===== src/rtl/uart_tx_sched_if.sv =====
// Port bundle between the byte producers, the scheduler and the shared uart_tx.
// Latency: none, wires only.
// Backpressure: producers hold req_valid until req_ack; the UART side is paced by tx_done.
interface uart_tx_sched_if #(
  parameter int NUM_REQ = 4
);
  localparam int IDW = $clog2(NUM_REQ);

  logic [NUM_REQ-1:0]   req_valid;
  logic [8*NUM_REQ-1:0] req_data;
  logic [NUM_REQ-1:0]   req_ack;
  logic                 tx_start;
  logic [7:0]           tx_data;
  logic                 tx_done;
  logic                 busy;
  logic [IDW-1:0]       grant_id;
  logic                 frame_ok;
  logic                 timeout_err;

  // Scheduler side.
  modport master (
    input  req_valid, req_data, tx_done,
    output req_ack, tx_start, tx_data, busy, grant_id, frame_ok, timeout_err
  );

  // Producer / UART side.
  modport slave (
    output req_valid, req_data, tx_done,
    input  req_ack, tx_start, tx_data, busy, grant_id, frame_ok, timeout_err
  );
endinterface


===== src/rtl/uart_tx_sched.sv =====
// Round-robin arbiter sharing one uart_tx between NUM_REQ byte producers, with frame timeout.
// Latency: req_ack and tx_start rise 1 clk after req_valid is seen in IDLE.
// Backpressure: one frame in flight; other requests stay pending until the gap after the frame ends.
module uart_tx_sched #(
  parameter int NUM_REQ    = 4,
  parameter int START_HOLD = 6000,
  parameter int TIMEOUT    = 200000,
  parameter int GAP_CYCLES = 16
) (
  input  logic             clk,
  input  logic             rst_n,
  uart_tx_sched_if.master  bus
);
  localparam int IDW   = $clog2(NUM_REQ);
  localparam int MAX_A = (START_HOLD > TIMEOUT) ? START_HOLD : TIMEOUT;
  localparam int MAX_C = (MAX_A > GAP_CYCLES) ? MAX_A : GAP_CYCLES;
  localparam int CW    = $clog2(MAX_C + 1);

  typedef enum logic [1:0] {IDLE, START, WAIT_DONE, GAP} state_t;

  state_t         state;
  logic [IDW-1:0] ptr;
  logic [CW-1:0]  cnt;        // per-state counter, cleared on every state entry
  logic [CW-1:0]  tcnt;       // frame supervision counter, runs from first START cycle
  logic           done_seen;  // tx_done arrived while tx_start was still held

  logic           pick_vld;
  logic [IDW-1:0] pick_idx;
  logic [IDW-1:0] scan_idx;
  logic [7:0]     pick_byte;

  // Scan from ptr upward (mod NUM_REQ); descending loop so the slot nearest ptr wins.
  always_comb begin
    pick_vld = 1'b0;
    pick_idx = '0;
    scan_idx = '0;
    for (int i = NUM_REQ - 1; i >= 0; i--) begin
      scan_idx = IDW'((int'(ptr) + i) % NUM_REQ);
      if (bus.req_valid[scan_idx]) begin
        pick_vld = 1'b1;
        pick_idx = scan_idx;
      end
    end
  end

  // Byte mux for the winning requester.
  always_comb begin
    pick_byte = '0;
    for (int k = 0; k < NUM_REQ; k++) begin
      if (IDW'(k) == pick_idx) pick_byte = bus.req_data[8*k +: 8];
    end
  end

  // Frame sequencer: grant, hold tx_start, supervise completion, then enforce the gap.
  always_ff @(posedge clk or negedge rst_n) begin
    if (!rst_n) begin
      state           <= IDLE;
      ptr             <= '0;
      cnt             <= '0;
      tcnt            <= '0;
      done_seen       <= 1'b0;
      bus.req_ack     <= '0;
      bus.tx_start    <= 1'b0;
      bus.tx_data     <= '0;
      bus.busy        <= 1'b0;
      bus.grant_id    <= '0;
      bus.frame_ok    <= 1'b0;
      bus.timeout_err <= 1'b0;
    end else begin
      bus.req_ack     <= '0;
      bus.frame_ok    <= 1'b0;
      bus.timeout_err <= 1'b0;
      case (state)
        IDLE: begin
          if (pick_vld) begin
            state                 <= START;
            bus.req_ack[pick_idx] <= 1'b1;
            bus.tx_data           <= pick_byte;
            bus.grant_id          <= pick_idx;
            bus.tx_start          <= 1'b1;
            bus.busy              <= 1'b1;
            ptr                   <= IDW'((int'(pick_idx) + 1) % NUM_REQ);
            cnt                   <= '0;
            tcnt                  <= '0;
            done_seen             <= 1'b0;
          end
        end
        START: begin
          cnt  <= cnt + 1'b1;
          tcnt <= tcnt + 1'b1;
          if (bus.tx_done) done_seen <= 1'b1;
          if (cnt == CW'(START_HOLD - 1)) begin
            state        <= WAIT_DONE;
            bus.tx_start <= 1'b0;
            cnt          <= '0;
          end
        end
        WAIT_DONE: begin
          tcnt <= tcnt + 1'b1;
          // A completion on the expiry cycle still counts as success.
          if (bus.tx_done || done_seen) begin
            bus.frame_ok <= 1'b1;
            state        <= GAP;
            cnt          <= '0;
          end else if (tcnt == CW'(TIMEOUT - 1)) begin
            bus.timeout_err <= 1'b1;
            state           <= GAP;
            cnt             <= '0;
          end
        end
        GAP: begin
          cnt <= cnt + 1'b1;
          if (cnt == CW'(GAP_CYCLES - 1)) begin
            state    <= IDLE;
            bus.busy <= 1'b0;
            cnt      <= '0;
          end
        end
        default: state <= IDLE;
      endcase
    end
  end
endmodule


===== src/flat_wrapper.sv =====
// flat-port wrapper written by rule: the top's interface ports become plain ports
module uart_tx_sched_flat 
#(
  parameter int NUM_REQ    = 4,
  parameter int START_HOLD = 6000,
  parameter int TIMEOUT    = 200000,
  parameter int GAP_CYCLES = 16
)
  (clk, rst_n, bus_req_valid, bus_req_data, bus_tx_done, bus_req_ack, bus_tx_start, bus_tx_data, bus_busy, bus_grant_id, bus_frame_ok, bus_timeout_err);
  uart_tx_sched_if #(.NUM_REQ(NUM_REQ)) bus_i ();
  input  logic clk;
  input  logic rst_n;
  input wire logic [$bits(bus_i.req_valid)-1:0] bus_req_valid;
  input wire logic [$bits(bus_i.req_data)-1:0] bus_req_data;
  input wire logic [$bits(bus_i.tx_done)-1:0] bus_tx_done;
  output wire logic [$bits(bus_i.req_ack)-1:0] bus_req_ack;
  output wire logic [$bits(bus_i.tx_start)-1:0] bus_tx_start;
  output wire logic [$bits(bus_i.tx_data)-1:0] bus_tx_data;
  output wire logic [$bits(bus_i.busy)-1:0] bus_busy;
  output wire logic [$bits(bus_i.grant_id)-1:0] bus_grant_id;
  output wire logic [$bits(bus_i.frame_ok)-1:0] bus_frame_ok;
  output wire logic [$bits(bus_i.timeout_err)-1:0] bus_timeout_err;
  assign bus_i.req_valid = bus_req_valid;
  assign bus_i.req_data = bus_req_data;
  assign bus_i.tx_done = bus_tx_done;
  assign bus_req_ack = bus_i.req_ack;
  assign bus_tx_start = bus_i.tx_start;
  assign bus_tx_data = bus_i.tx_data;
  assign bus_busy = bus_i.busy;
  assign bus_grant_id = bus_i.grant_id;
  assign bus_frame_ok = bus_i.frame_ok;
  assign bus_timeout_err = bus_i.timeout_err;
  uart_tx_sched #(.NUM_REQ(NUM_REQ), .START_HOLD(START_HOLD), .TIMEOUT(TIMEOUT), .GAP_CYCLES(GAP_CYCLES)) u_core (.clk(clk), .rst_n(rst_n), .bus(bus_i));
endmodule

===== config.mk =====
export PLATFORM = asap7
export DESIGN_NAME = uart_tx_sched_flat
export DESIGN_NICKNAME = d
export VERILOG_FILES = /design/src/rtl/uart_tx_sched_if.sv /design/src/rtl/uart_tx_sched.sv /design/src/flat_wrapper.sv
export SDC_FILE = /design/constraint.sdc
export NUM_CORES = 1
export LEC_CHECK = 0
export BUFFER_PORTS_ARGS = -buffer_cell BUFx2_ASAP7_75t_R
export CAP_MARGIN = 20
export CORE_MARGIN = 1
export CORE_UTILIZATION = 59
export CORNER = BC
export CTS_CLUSTER_DIAMETER = 50
export CTS_CLUSTER_SIZE = 24
export DETAILED_ROUTE_END_ITERATION = 10
export PLACE_DENSITY = 0.91
export SKIP_CTS_REPAIR_TIMING = 1
export SYNTH_ARGS = -nofsm -noshare
export SYNTH_HDL_FRONTEND = slang
export SYNTH_SLANG_ARGS = --single-unit

===== constraint.sdc =====
# times in ps, capacitances in fF
create_clock -name clk -period 260 [get_ports clk]
set_clock_uncertainty 5 [all_clocks]
set_input_delay 78 -clock clk [delete_from_list [all_inputs] [get_ports clk]]
set_output_delay 78 -clock clk [all_outputs]
set_load 3 [all_outputs]

==> results by group, run 1 <==
Status
  • Outcome: finished, final reports clean

Die
  • Die W: 12.2 um
  • Die H: 12.2 um
  • Starting Density: 60.4%
  • Core area: 101 sq um
  • Die area: 148 sq um
  • Num rows: 37
  • I/O pin count: 57

Placed design
  • DPL Wire Length: 901 um
  • Cells after DPL: 612
  • Placer Congestion: 0.568
  • IO buf count: 56

Finish
  • Area Overhead vs Synth: 16.5%
  • Core Util, Final: 70.4%
  • Filler-free cell count of the finished design: 628
  • # fillers: 457
  • Sequential cell area: 22.4 sq um
  • Nets: 588
  • Multi-input logic area: 33.1 sq um
  • Antenna Cells: 0
  • Share of cells above drive strength 1: 39.5%

Route
  • Iter 0 DRT Violations: 162
  • DR pass1 iterations: 4
  • Vias post-DR: 4567
  • Routed wl M4: 151 um
  • Wire per inst: 1.85 um
  • DR vias/cell: 7.27
  • WL final: 1160 um
  • Antenna viol nets, final: 0
  • WL M2: 392 um
  • M3 wire len: 583 um
  • DRC: 0

Synth
  • Ys Warns: 1
  • Sequential area share after synthesis: 36.7%
  • Post-synth ARST share: 100%
  • Mapped Area: 61.0 sq um
  • Mapped Avg Cell Area: 0.140 sq um
  • Flops & latches, synth: 59
  • Main synth FF type: DFFASRHQNx1
  • Cell count after synthesis: 434
  • Count of different cell masters after synthesis: 36

Worst setup path
  • Reg2Reg Launch Point: u_core.cnt[2]$_DFFE_PN0P_
  • CP Launch Type: flop
  • CP endpoint kind: flop
  • FF-to-FF path depth: 5
  • Setup CP Type: flop to flop
  • Critical Path RT: 286 ps
  • R2R Setup Slk: 19 ps
  • Critical path peak fanout: 9
  • CP startpoint: u_core.cnt[2]$_DFFE_PN0P_
  • Worst EP arrival: 267 ps
  • Worst R2R End: u_core.cnt[16]$_DFFE_PN0P_

Global route
  • GR Util All Layers: 9.90%
  • Total gr overflow: 0
  • Vias in the first global route: 4206
  • Global-route wire length before repair: 1950 um
  • Largest net degree at the start of global routing: 42

Pwr
  • Lkg Pwr: 0.0349 uW
  • VDD IR max: 7.40 mV
  • PD cells: 22200 mW/mm^2

Clocking
  • Max clock buf depth: 2
  • Cts bufs inserted: 9
  • Clock Latency Late Sink: 46 ps
  • CTS root buffer: BUFx2
  • Sink Count: 59
  • CTS tree: done
  • Clk slew on worst S/H paths: 24 ps
  • H-Tree Depth: 3

Flow run
  • Max-Cap Viols: 0

STA
  • Final-report hold violation count: 0
  • Worst Max-Slew Pin Slew: 90.6 ps
  • Final TNS setup: 0 ps
  • Final worst-path cycle share: 92.6%
  • Min cycle time layout: 241 ps
  • Final Max Slew Viols: 0
  • RSZ-0062 raised after global routing: false
  • Finish-stage setup viols: 0
  • Slew HR: 71.7%
  • Fmax: 4.16 GHz

Worst hold path
  • Hold Crit Class: input pin to asynchronous set/reset pin
-- critical path, stage by stage, from the launching register on --
cell and delay [ps]:
DFFASRHQNx1 57, OR4x1 52, OR4x1 45, OR4x1 34, OA31x2 19, AOI211x1 10
-- power by group --
part / internal, uW / switching, uW / total, uW
Combinational: 417 / 410 / 827
Sequential: 382 / 87.8 / 470
Clock: 153 / 128 / 281
Total: 953 / 626 / 1580
-- per-stage QoR --
| step | area, sq um | power (uW) | setup slack, ps | hold WS [ps] |
|---|---|---|---|---|
| after detailed placement | 69.2 | 1300 | 10.2 | 38.0 |
| final | 71.0 | 1580 | 19.3 | 30.3 |
| after CTS | 71.0 | 1580 | 22.2 | 31.0 |
| after floorplan | 63.5 | 1180 | 7.43 | 34.9 |
| after global routing | 71.0 | 1630 | 16.0 | 28.6 |
| after global placement | 69.2 | 1290 | 12.8 | 36.8 |
-- synthesized netlist by cell type, types with 3 or more instances --
cell type	n	area share, %
INVx1	60	4.3
DFFASRHQNx1	59	37
OA21x2	31	5.2
BUFx2	29	3.5
OA211x2	25	4.8
OA31x2	25	9.0
AO21x1	23	3.3
AND3x1	19	2.7
OR4x1	19	3.2
OR2x2	17	2.4
OR3x1	16	2.3
AND4x1	11	1.8
NOR2x1	11	1.6
OAI21x1	11	2.1
NAND2x1	9	1.3
AND2x2	8	1.1
AOI21x1	8	1.5
NOR3x1	7	1.8
AO31x2	6	2.3
OR5x1	6	1.1
BUFx6f	4	0.96
AND5x1	3	0.57
AO221x1	3	0.72
AO22x1	3	0.65
AO32x1	3	0.57
AOI211x1	3	0.86
XNOR2x2	3	0.79
-- state kept, by name, summed over array words and instances (netlist names), 2 cells and up --
register             count
u_core.cnt              18
u_core.tcnt             18
u_core.bus.tx_data       8
u_core.bus.req_ack       4
u_core.bus.grant_id      2
u_core.ptr               2
u_core.state             2
-- area by class of cell --
type,count,area share (%)
inverter,60,3.69
tap,74,3.04
clock buffer,14,2.32
multi-input combinational,279,46.5
clock inverter,2,0.226
tie,59,3.63
sequential,59,31.5
timing repair buffer,81,9.07
-- kinds of logic after synthesis --
family	share of synthesized area (%)
other	0.0718
xor gates and xnor gates	1.32
AOI/OAI and AO/OA	32.2
buffers and inverters	9.02
DFF	36.7
and+or+nand+nor	20.7
-- placed cells by master, fill, tap and decap left out, types with 9 or more instances in the layout --
cell	count
BUFx2	65
INVx1	60
DFFASRHQNx1	59
TIEHIx1	59
OA21x2	31
OA211x2	25
OA31x2	25
AO21x1	23
BUFx3	22
OR4x1	19
AND3x1	19
OR2x2	17
OR3x1	16
AND4x1	11
NOR2x1	11
OAI21x1	11
NAND2x1	9
-- metal layers --
layer  track usage (%)  vias up  part of all wire [%]
M1                   -     1735                     -
M2                21.7     2473                    34
M3                19.4      333                    50
M4                4.11       26                    13
M5                3.53        0                   3.1
M6                   0        0                     0
M7                   0        -                     0
-- worst max-delay path by stage --
stage / to / slack (ps) / depth (start not counted)
after floorplan: u_core.cnt[14]$_DFFE_PN0P_ / 7 / 7
after global placement: u_core.cnt[5]$_DFFE_PN0P_ / 13 / 6
after detailed placement: u_core.cnt[5]$_DFFE_PN0P_ / 10 / 6
after CTS: u_core.cnt[16]$_DFFE_PN0P_ / 22 / 5
after global routing: u_core.cnt[16]$_DFFE_PN0P_ / 16 / 5
final: u_core.cnt[16]$_DFFE_PN0P_ / 19 / 5
Note: power is estimated with default switching activity, not from simulation.
==> inputs of run 2 (changes only) <==
Settings changed: CORE_UTILIZATION 59 to 60, CTS_BUF_LIST from default to BUFx8_ASAP7_75t_R, PLACE_DENSITY 0.91 to 0.92.
==> results by group, run 2 (same netlist as run 1, synthesis figures left out) <==
Status
  • Outcome: finished, final reports clean

Placed design
  • IO buf count: 56 (unchanged)
  • DPL Wire Length: 915 um (+1.5%)
  • Post-DP Area: 69.3 sq um (+0.17%)
  • Placer Congestion: 0.564 (-0.63%)

STA
  • Final-report hold violation count: 0 (unchanged)
  • Final worst-path cycle share: 90.3% (-2.3 points)
  • Slew HR: 71.0% (-0.66 points)
  • Final Max Slew Viols: 0 (unchanged)
  • Final Hold Slack: 37.6 ps (+7.34 ps)
  • Final TNS setup: 0 ps (unchanged)
  • Worst Max-Slew Pin Slew: 92.7 ps (+2.11 ps)
  • Finish-stage setup viols: 0 (unchanged)
  • Min cycle time layout: 235 ps (-5.86 ps)
  • Fmax: 4.26 GHz (+2.5%)
  • RSZ-0062 raised after global routing: false

Clocking
  • CTS tree: done
  • CTS root buffer: BUFx8
  • Cts bufs inserted: 9 (unchanged)
  • Clk slew on worst S/H paths: 11 ps (-13 ps)
  • H-Tree Depth: 3 (unchanged)
  • Sink Count: 59 (unchanged)
  • Clock Latency Late Sink: 40 ps (-7 ps)
  • Max clock buf depth: 2 (unchanged)

Route
  • Wire per inst: 1.94 um (+4.6%)
  • DRC: 0 (unchanged)
  • M3 wire len: 650 um (+11%)
  • Antenna viol nets, final: 0 (unchanged)
  • Iter 0 DRT Violations: 167 (+3.1%)
  • Routed wl M4: 129 um (-15%)
  • WL final: 1220 um (+4.6%)
  • DR vias/cell: 7.49 (+3.0%)
  • Vias post-DR: 4702 (+3.0%)
  • WL M2: 396 um (+1.0%)
  • DR pass1 iterations: 4 (unchanged)

Worst setup path
  • CP dominant cell by count: OR4x1
  • Setup CP Type: flop to flop
  • Critical Path RT: 280 ps (-7 ps)
  • CP Launch Type: flop
  • CP endpoint kind: flop
  • Worst EP arrival: 254 ps (-13 ps)
  • Largest stage delay, worst path: 60 ps (+4 ps)
  • Critical path peak fanout: 9 (unchanged)
  • Max stage delay cell, worst path: DFFASRHQNx1
  • CP cell instances: OR4x1 -> OR5x1 -> BUFx3 -> OR4x1 -> OA21x2 -> AOI211x1

Die
  • I/O pin count: 57 (unchanged)
  • Starting Density: 60.8% (+0.32 points)
  • Die area: 146 sq um (-1.4%)
  • Num rows: 37 (unchanged)
  • Die W: 12.1 um (-0.70%)
  • Core area: 100 sq um (-0.53%)
  • Die H: 12.1 um (-0.70%)

Finish
  • Most frequent cells in the layout: INVx1, DFFASRHQNx1, TIEHIx1
  • Core Util, Final: 71.5% (+1.1 points)
  • # fillers: 458 (+0.22%)
  • Design Area, Final: 71.7 sq um (+0.96%)
  • Share of cells above drive strength 1: 39.5% (unchanged)
  • Area Overhead vs Synth: 17.7%
  • Antenna Cells: 0 (unchanged)
  • Most common cell after layout, fill and taps aside: INVx1
  • Nets: 588 (unchanged)
  • Top Registers: u_core.cnt (18), u_core.tcnt (18), u_core.bus.tx_data (8)

Global route
  • Total gr overflow: 0 (unchanged)
  • GR Util All Layers: 10.3% (+0.37 points)
  • Global-route wire length before repair: 2010 um (+3.3%)
  • Largest net degree at the start of global routing: 60 (+43%)
  • Vias in the first global route: 4467 (+6.2%)

Pwr
  • Lkg Pwr: 0.0357 uW (+2.4%)
  • PD cells: 23100 mW/mm^2 (+3.9%)
  • VDD IR max: 9.77 mV (+32%)

Flow run
  • Max-Cap Viols: 0 (unchanged)

Worst hold path
  • Hold Crit Class: flop to flop
## run 2: per-layer routing
layer / part of all wire [%] / global-route usage, %
M2: 33 / 22.2
M3: 53 / 22.0
M7: 0 / 0
M4: 11 / 2.54
M5: 3.3 / 3.33
M6: 0 / 0
## run 2: metrics by stage
| stage | cells | worst slack, ps | total power [uW] |
|---|---|---|---|
| floorplan | 492 | 7.43 | 1180 |
| global placement | 612 | 8.49 | 1290 |
| detailed placement | 612 | 6.59 | 1310 |
| CTS | 628 | 26.4 | 1650 |
| global route | 628 | 18.4 | 1700 |
| finish | 628 | 25.2 | 1660 |
## run 2: path summary, 6_finish.rpt
path	startpoint	end	slack, ps	cells after the start
max	u_core.tcnt[1]$_DFFE_PN0P_	u_core.tcnt[16]$_DFFE_PN0P_	25	6
min	u_core.cnt[7]$_DFFE_PN0P_	u_core.cnt[7]$_DFFE_PN0P_	38	1
max reg2reg	u_core.tcnt[1]$_DFFE_PN0P_	u_core.tcnt[16]$_DFFE_PN0P_	25	6
min reg2reg	u_core.cnt[7]$_DFFE_PN0P_	u_core.cnt[7]$_DFFE_PN0P_	38	1
max in group asynchronous	rst_n	u_core.cnt[10]$_DFFE_PN0P_	174	2
min in group asynchronous	rst_n	u_core.tcnt[6]$_DFFE_PN0P_	50	2
## run 2: where the power goes
part | internal [uW] | total (uW) | switching, uW
registers | 386 | 468 | 82.5
clock network | 214 | 347 | 134
logic | 419 | 841 | 422
## run 2: layout make-up
cell class	instances	area (sq um)	area share, %
multi-input cells	279	33.1	46.1
flip-flops and latches	59	22.4	31.2
repair buffers	81	6.56	9.15
inverters	60	2.62	3.66
tie cells	59	2.58	3.60
well taps	74	2.16	3.01
clock buffers	12	2.10	2.93
clock inverters	4	0.277	0.386
## run 2: critical path: cells and delay by family, from the launching register on
family | cells | cell delay [ps]
AO/OA/AOI/OAI | 2 | 29
buffers and inverters | 1 | 21
flip-flops | 1 | 60
AND/OR/NAND/NOR | 3 | 103
==> inputs of run 3 (changes only) <==
Settings changed: CORE_UTILIZATION 60 to 45, CTS_BUF_LIST BUFx8_ASAP7_75t_R to BUFx4_ASAP7_75t_R, PLACE_DENSITY 0.92 to 0.75, REMOVE_ABC_BUFFERS from default to 1.
==> results by group, run 3 (same netlist as run 1, synthesis figures left out) <==
Route
  • DR vias/cell: 7.11 (-5.0%)
  • DR pass1 iterations: 4 (unchanged)
  • WL final: 1210 um (-0.82%)
  • Routed wl M4: 123 um (-4.7%)
  • WL M2: 451 um (+14%)
  • M3 wire len: 600 um (-7.7%)
  • DRC: 0 (unchanged)
  • Antenna viol nets, final: 0 (unchanged)
  • Vias post-DR: 4545 (-3.3%)
  • Wire per inst: 1.89 um (-2.5%)
  • Iter 0 DRT Violations: 124 (-26%)

Worst setup path
  • Critical path peak fanout: 12 (+3)
  • CP endpoint kind: flop
  • CP startpoint: u_core.tcnt[13]$_DFFE_PN0P_
  • Setup CP Type: flop to flop
  • Reg2Reg Launch Point: u_core.tcnt[13]$_DFFE_PN0P_
  • CP Launch Type: flop
  • Critical Path RT: 287 ps (+7 ps)
  • Worst EP arrival: 270 ps (+16 ps)

STA
  • Worst Max-Slew Pin Slew: 86.0 ps (-6.70 ps)
  • Finish-stage setup viols: 0 (unchanged)
  • Slew HR: 73.1% (+2.1 points)
  • RSZ-0062 raised after global routing: false
  • Final TNS setup: 0 ps (unchanged)
  • Min cycle time layout: 243 ps (+8.64 ps)
  • Fmax: 4.11 GHz (-3.6%)
  • Final Max Slew Viols: 0 (unchanged)
  • Final worst-path cycle share: 93.6% (+3.3 points)
  • Final-report hold violation count: 0 (unchanged)

Finish
  • Most frequent cells in the layout: INVx1, DFFASRHQNx1, TIEHIx1
  • Most common cell after layout, fill and taps aside: INVx1
  • Area Overhead vs Synth: 16.5%
  • Share of cells above drive strength 1: 39.6% (+0.11 points)
  • Antenna Cells: 0 (unchanged)
  • Sequential cell area: 22.4 sq um (unchanged)
  • Design Area, Final: 71.0 sq um (-1.0%)
  • Multi-input logic area: 33.1 sq um (unchanged)
  • Nets: 591 (+0.51%)
  • Top Registers: u_core.cnt (18), u_core.tcnt (18), u_core.bus.tx_data (8)
  • # fillers: 662 (+45%)

Pwr
  • Final Total Pwr: 1520 uW (-8.5%)
  • PD cells: 21300 mW/mm^2 (-7.6%)
  • VDD IR max: 4.79 mV (-51%)
  • Lkg Pwr: 0.0348 uW (-2.6%)

Global route
  • Total gr overflow: 0 (unchanged)
  • Largest net degree at the start of global routing: 27 (-55%)
  • Busiest grt layer: M2
  • Vias in the first global route: 4235 (-5.2%)
  • GRT M4 Usage: 2.49% (-0.047 points)
  • Global-route wire length before repair: 1980 um (-1.9%)
  • GR Util All Layers: 8.29% (-2.0 points)
  • GR Util M3: 16.5% (-5.5 points)
  • GR Util M2: 18.7% (-3.5 points)

Clocking
  • Clock Latency Late Sink: 46 ps (+6 ps)
  • CTS root buffer: BUFx4
  • H-Tree Depth: 3 (unchanged)
  • Max clock buf depth: 2 (unchanged)
  • Sink Count: 59 (unchanged)
  • Cts bufs inserted: 9 (unchanged)
  • Clk slew on worst S/H paths: 15 ps (+3 ps)
  • CTS tree: done

Die
  • Starting Density: 46.3% (-14 points)
  • Core area: 132 sq um (+31%)
  • Num rows: 42 (+14%)
  • I/O pin count: 57 (unchanged)
  • Die area: 186 sq um (+27%)
  • Die W: 13.6 um (+13%)
  • Die H: 13.6 um (+13%)

Placed design
  • DPL Wire Length: 906 um (-0.96%)
  • Placer Congestion: 0.560 (-0.71%)
  • IO buf count: 56 (unchanged)
  • Post-DP Area: 69.7 sq um (+0.55%)

Status
  • Outcome: finished, final reports clean

Worst hold path
  • Hold Crit Class: input pin to asynchronous set/reset pin

Flow run
  • Max-Cap Viols: 0 (unchanged)
-- run 3: changes by cell type in the layout (fill, tap and decap cells not counted) --
cell / change
INVx2: +1
BUFx3: +6
INVx4: -1
BUFx8: -12
BUFx4: +10
BUFx6f: -3
-- run 3: worst max-delay path: stages, from the launching register on --
cell         delay [ps]
DFFASRHQNx1          54
AND4x1               28
AND5x1               36
AO21x1               41
BUFx3                26
AO31x2               16
OA211x2              19
-- run 3: report_power, final --
| part | leakage (uW) | switching [uW] | internal, uW |
|---|---|---|---|
| Clock | 0.000908 | 122 | 96.9 |
| Sequential | 0.00635 | 92.8 | 385 |
| Combinational | 0.0275 | 404 | 415 |
| Total | 0.0348 | 619 | 897 |
-- run 3: cell type report --
| type | count | share of cell area (%) |
|---|---|---|
| multi-input combinational | 279 | 46.6 |
| sequential | 59 | 31.5 |
| timing repair buffer | 84 | 9.37 |
| inverter | 60 | 3.70 |
| tie | 59 | 3.64 |
| tap | 84 | 3.45 |
| clock buffer | 10 | 1.44 |
| clock inverter | 4 | 0.349 |
-- run 3: per-layer routing --
| layer | share of wire (%) | up-vias |
|---|---|---|
| M7 | 0 | - |
| M6 | 0 | 0 |
| M5 | 2.4 | 0 |
| M4 | 10 | 28 |
| M3 | 50 | 276 |
| M2 | 37 | 2502 |
| M1 | - | 1739 |
-- run 3: path summary, 6_finish.rpt --
check | endpoint | slack (ps) | depth (start not counted)
max in group asynchronous | u_core.cnt[14]$_DFFE_PN0P_ | 154 | 2
min in group clk | u_core.cnt[7]$_DFFE_PN0P_ | 39 | 1
min reg2reg | u_core.cnt[7]$_DFFE_PN0P_ | 39 | 1
max reg2reg | u_core.cnt[5]$_DFFE_PN0P_ | 17 | 6
min | u_core.cnt[11]$_DFFE_PN0P_ | 39 | 1
max | u_core.cnt[5]$_DFFE_PN0P_ | 17 | 6
-- run 3: through the flow --
step | hold slack [ps] | worst slack [ps] | instances | utilization [%]
floorplan | 34.9 | -5.95 | 457 | -
global placement | 38.2 | 13.2 | 625 | 53.0
detailed placement | 38.6 | 11.2 | 625 | 53.0
CTS | 38.9 | 19.3 | 639 | 53.9
global route | 38.7 | 11.8 | 639 | 53.9
finish | 38.5 | 16.6 | 639 | 53.9
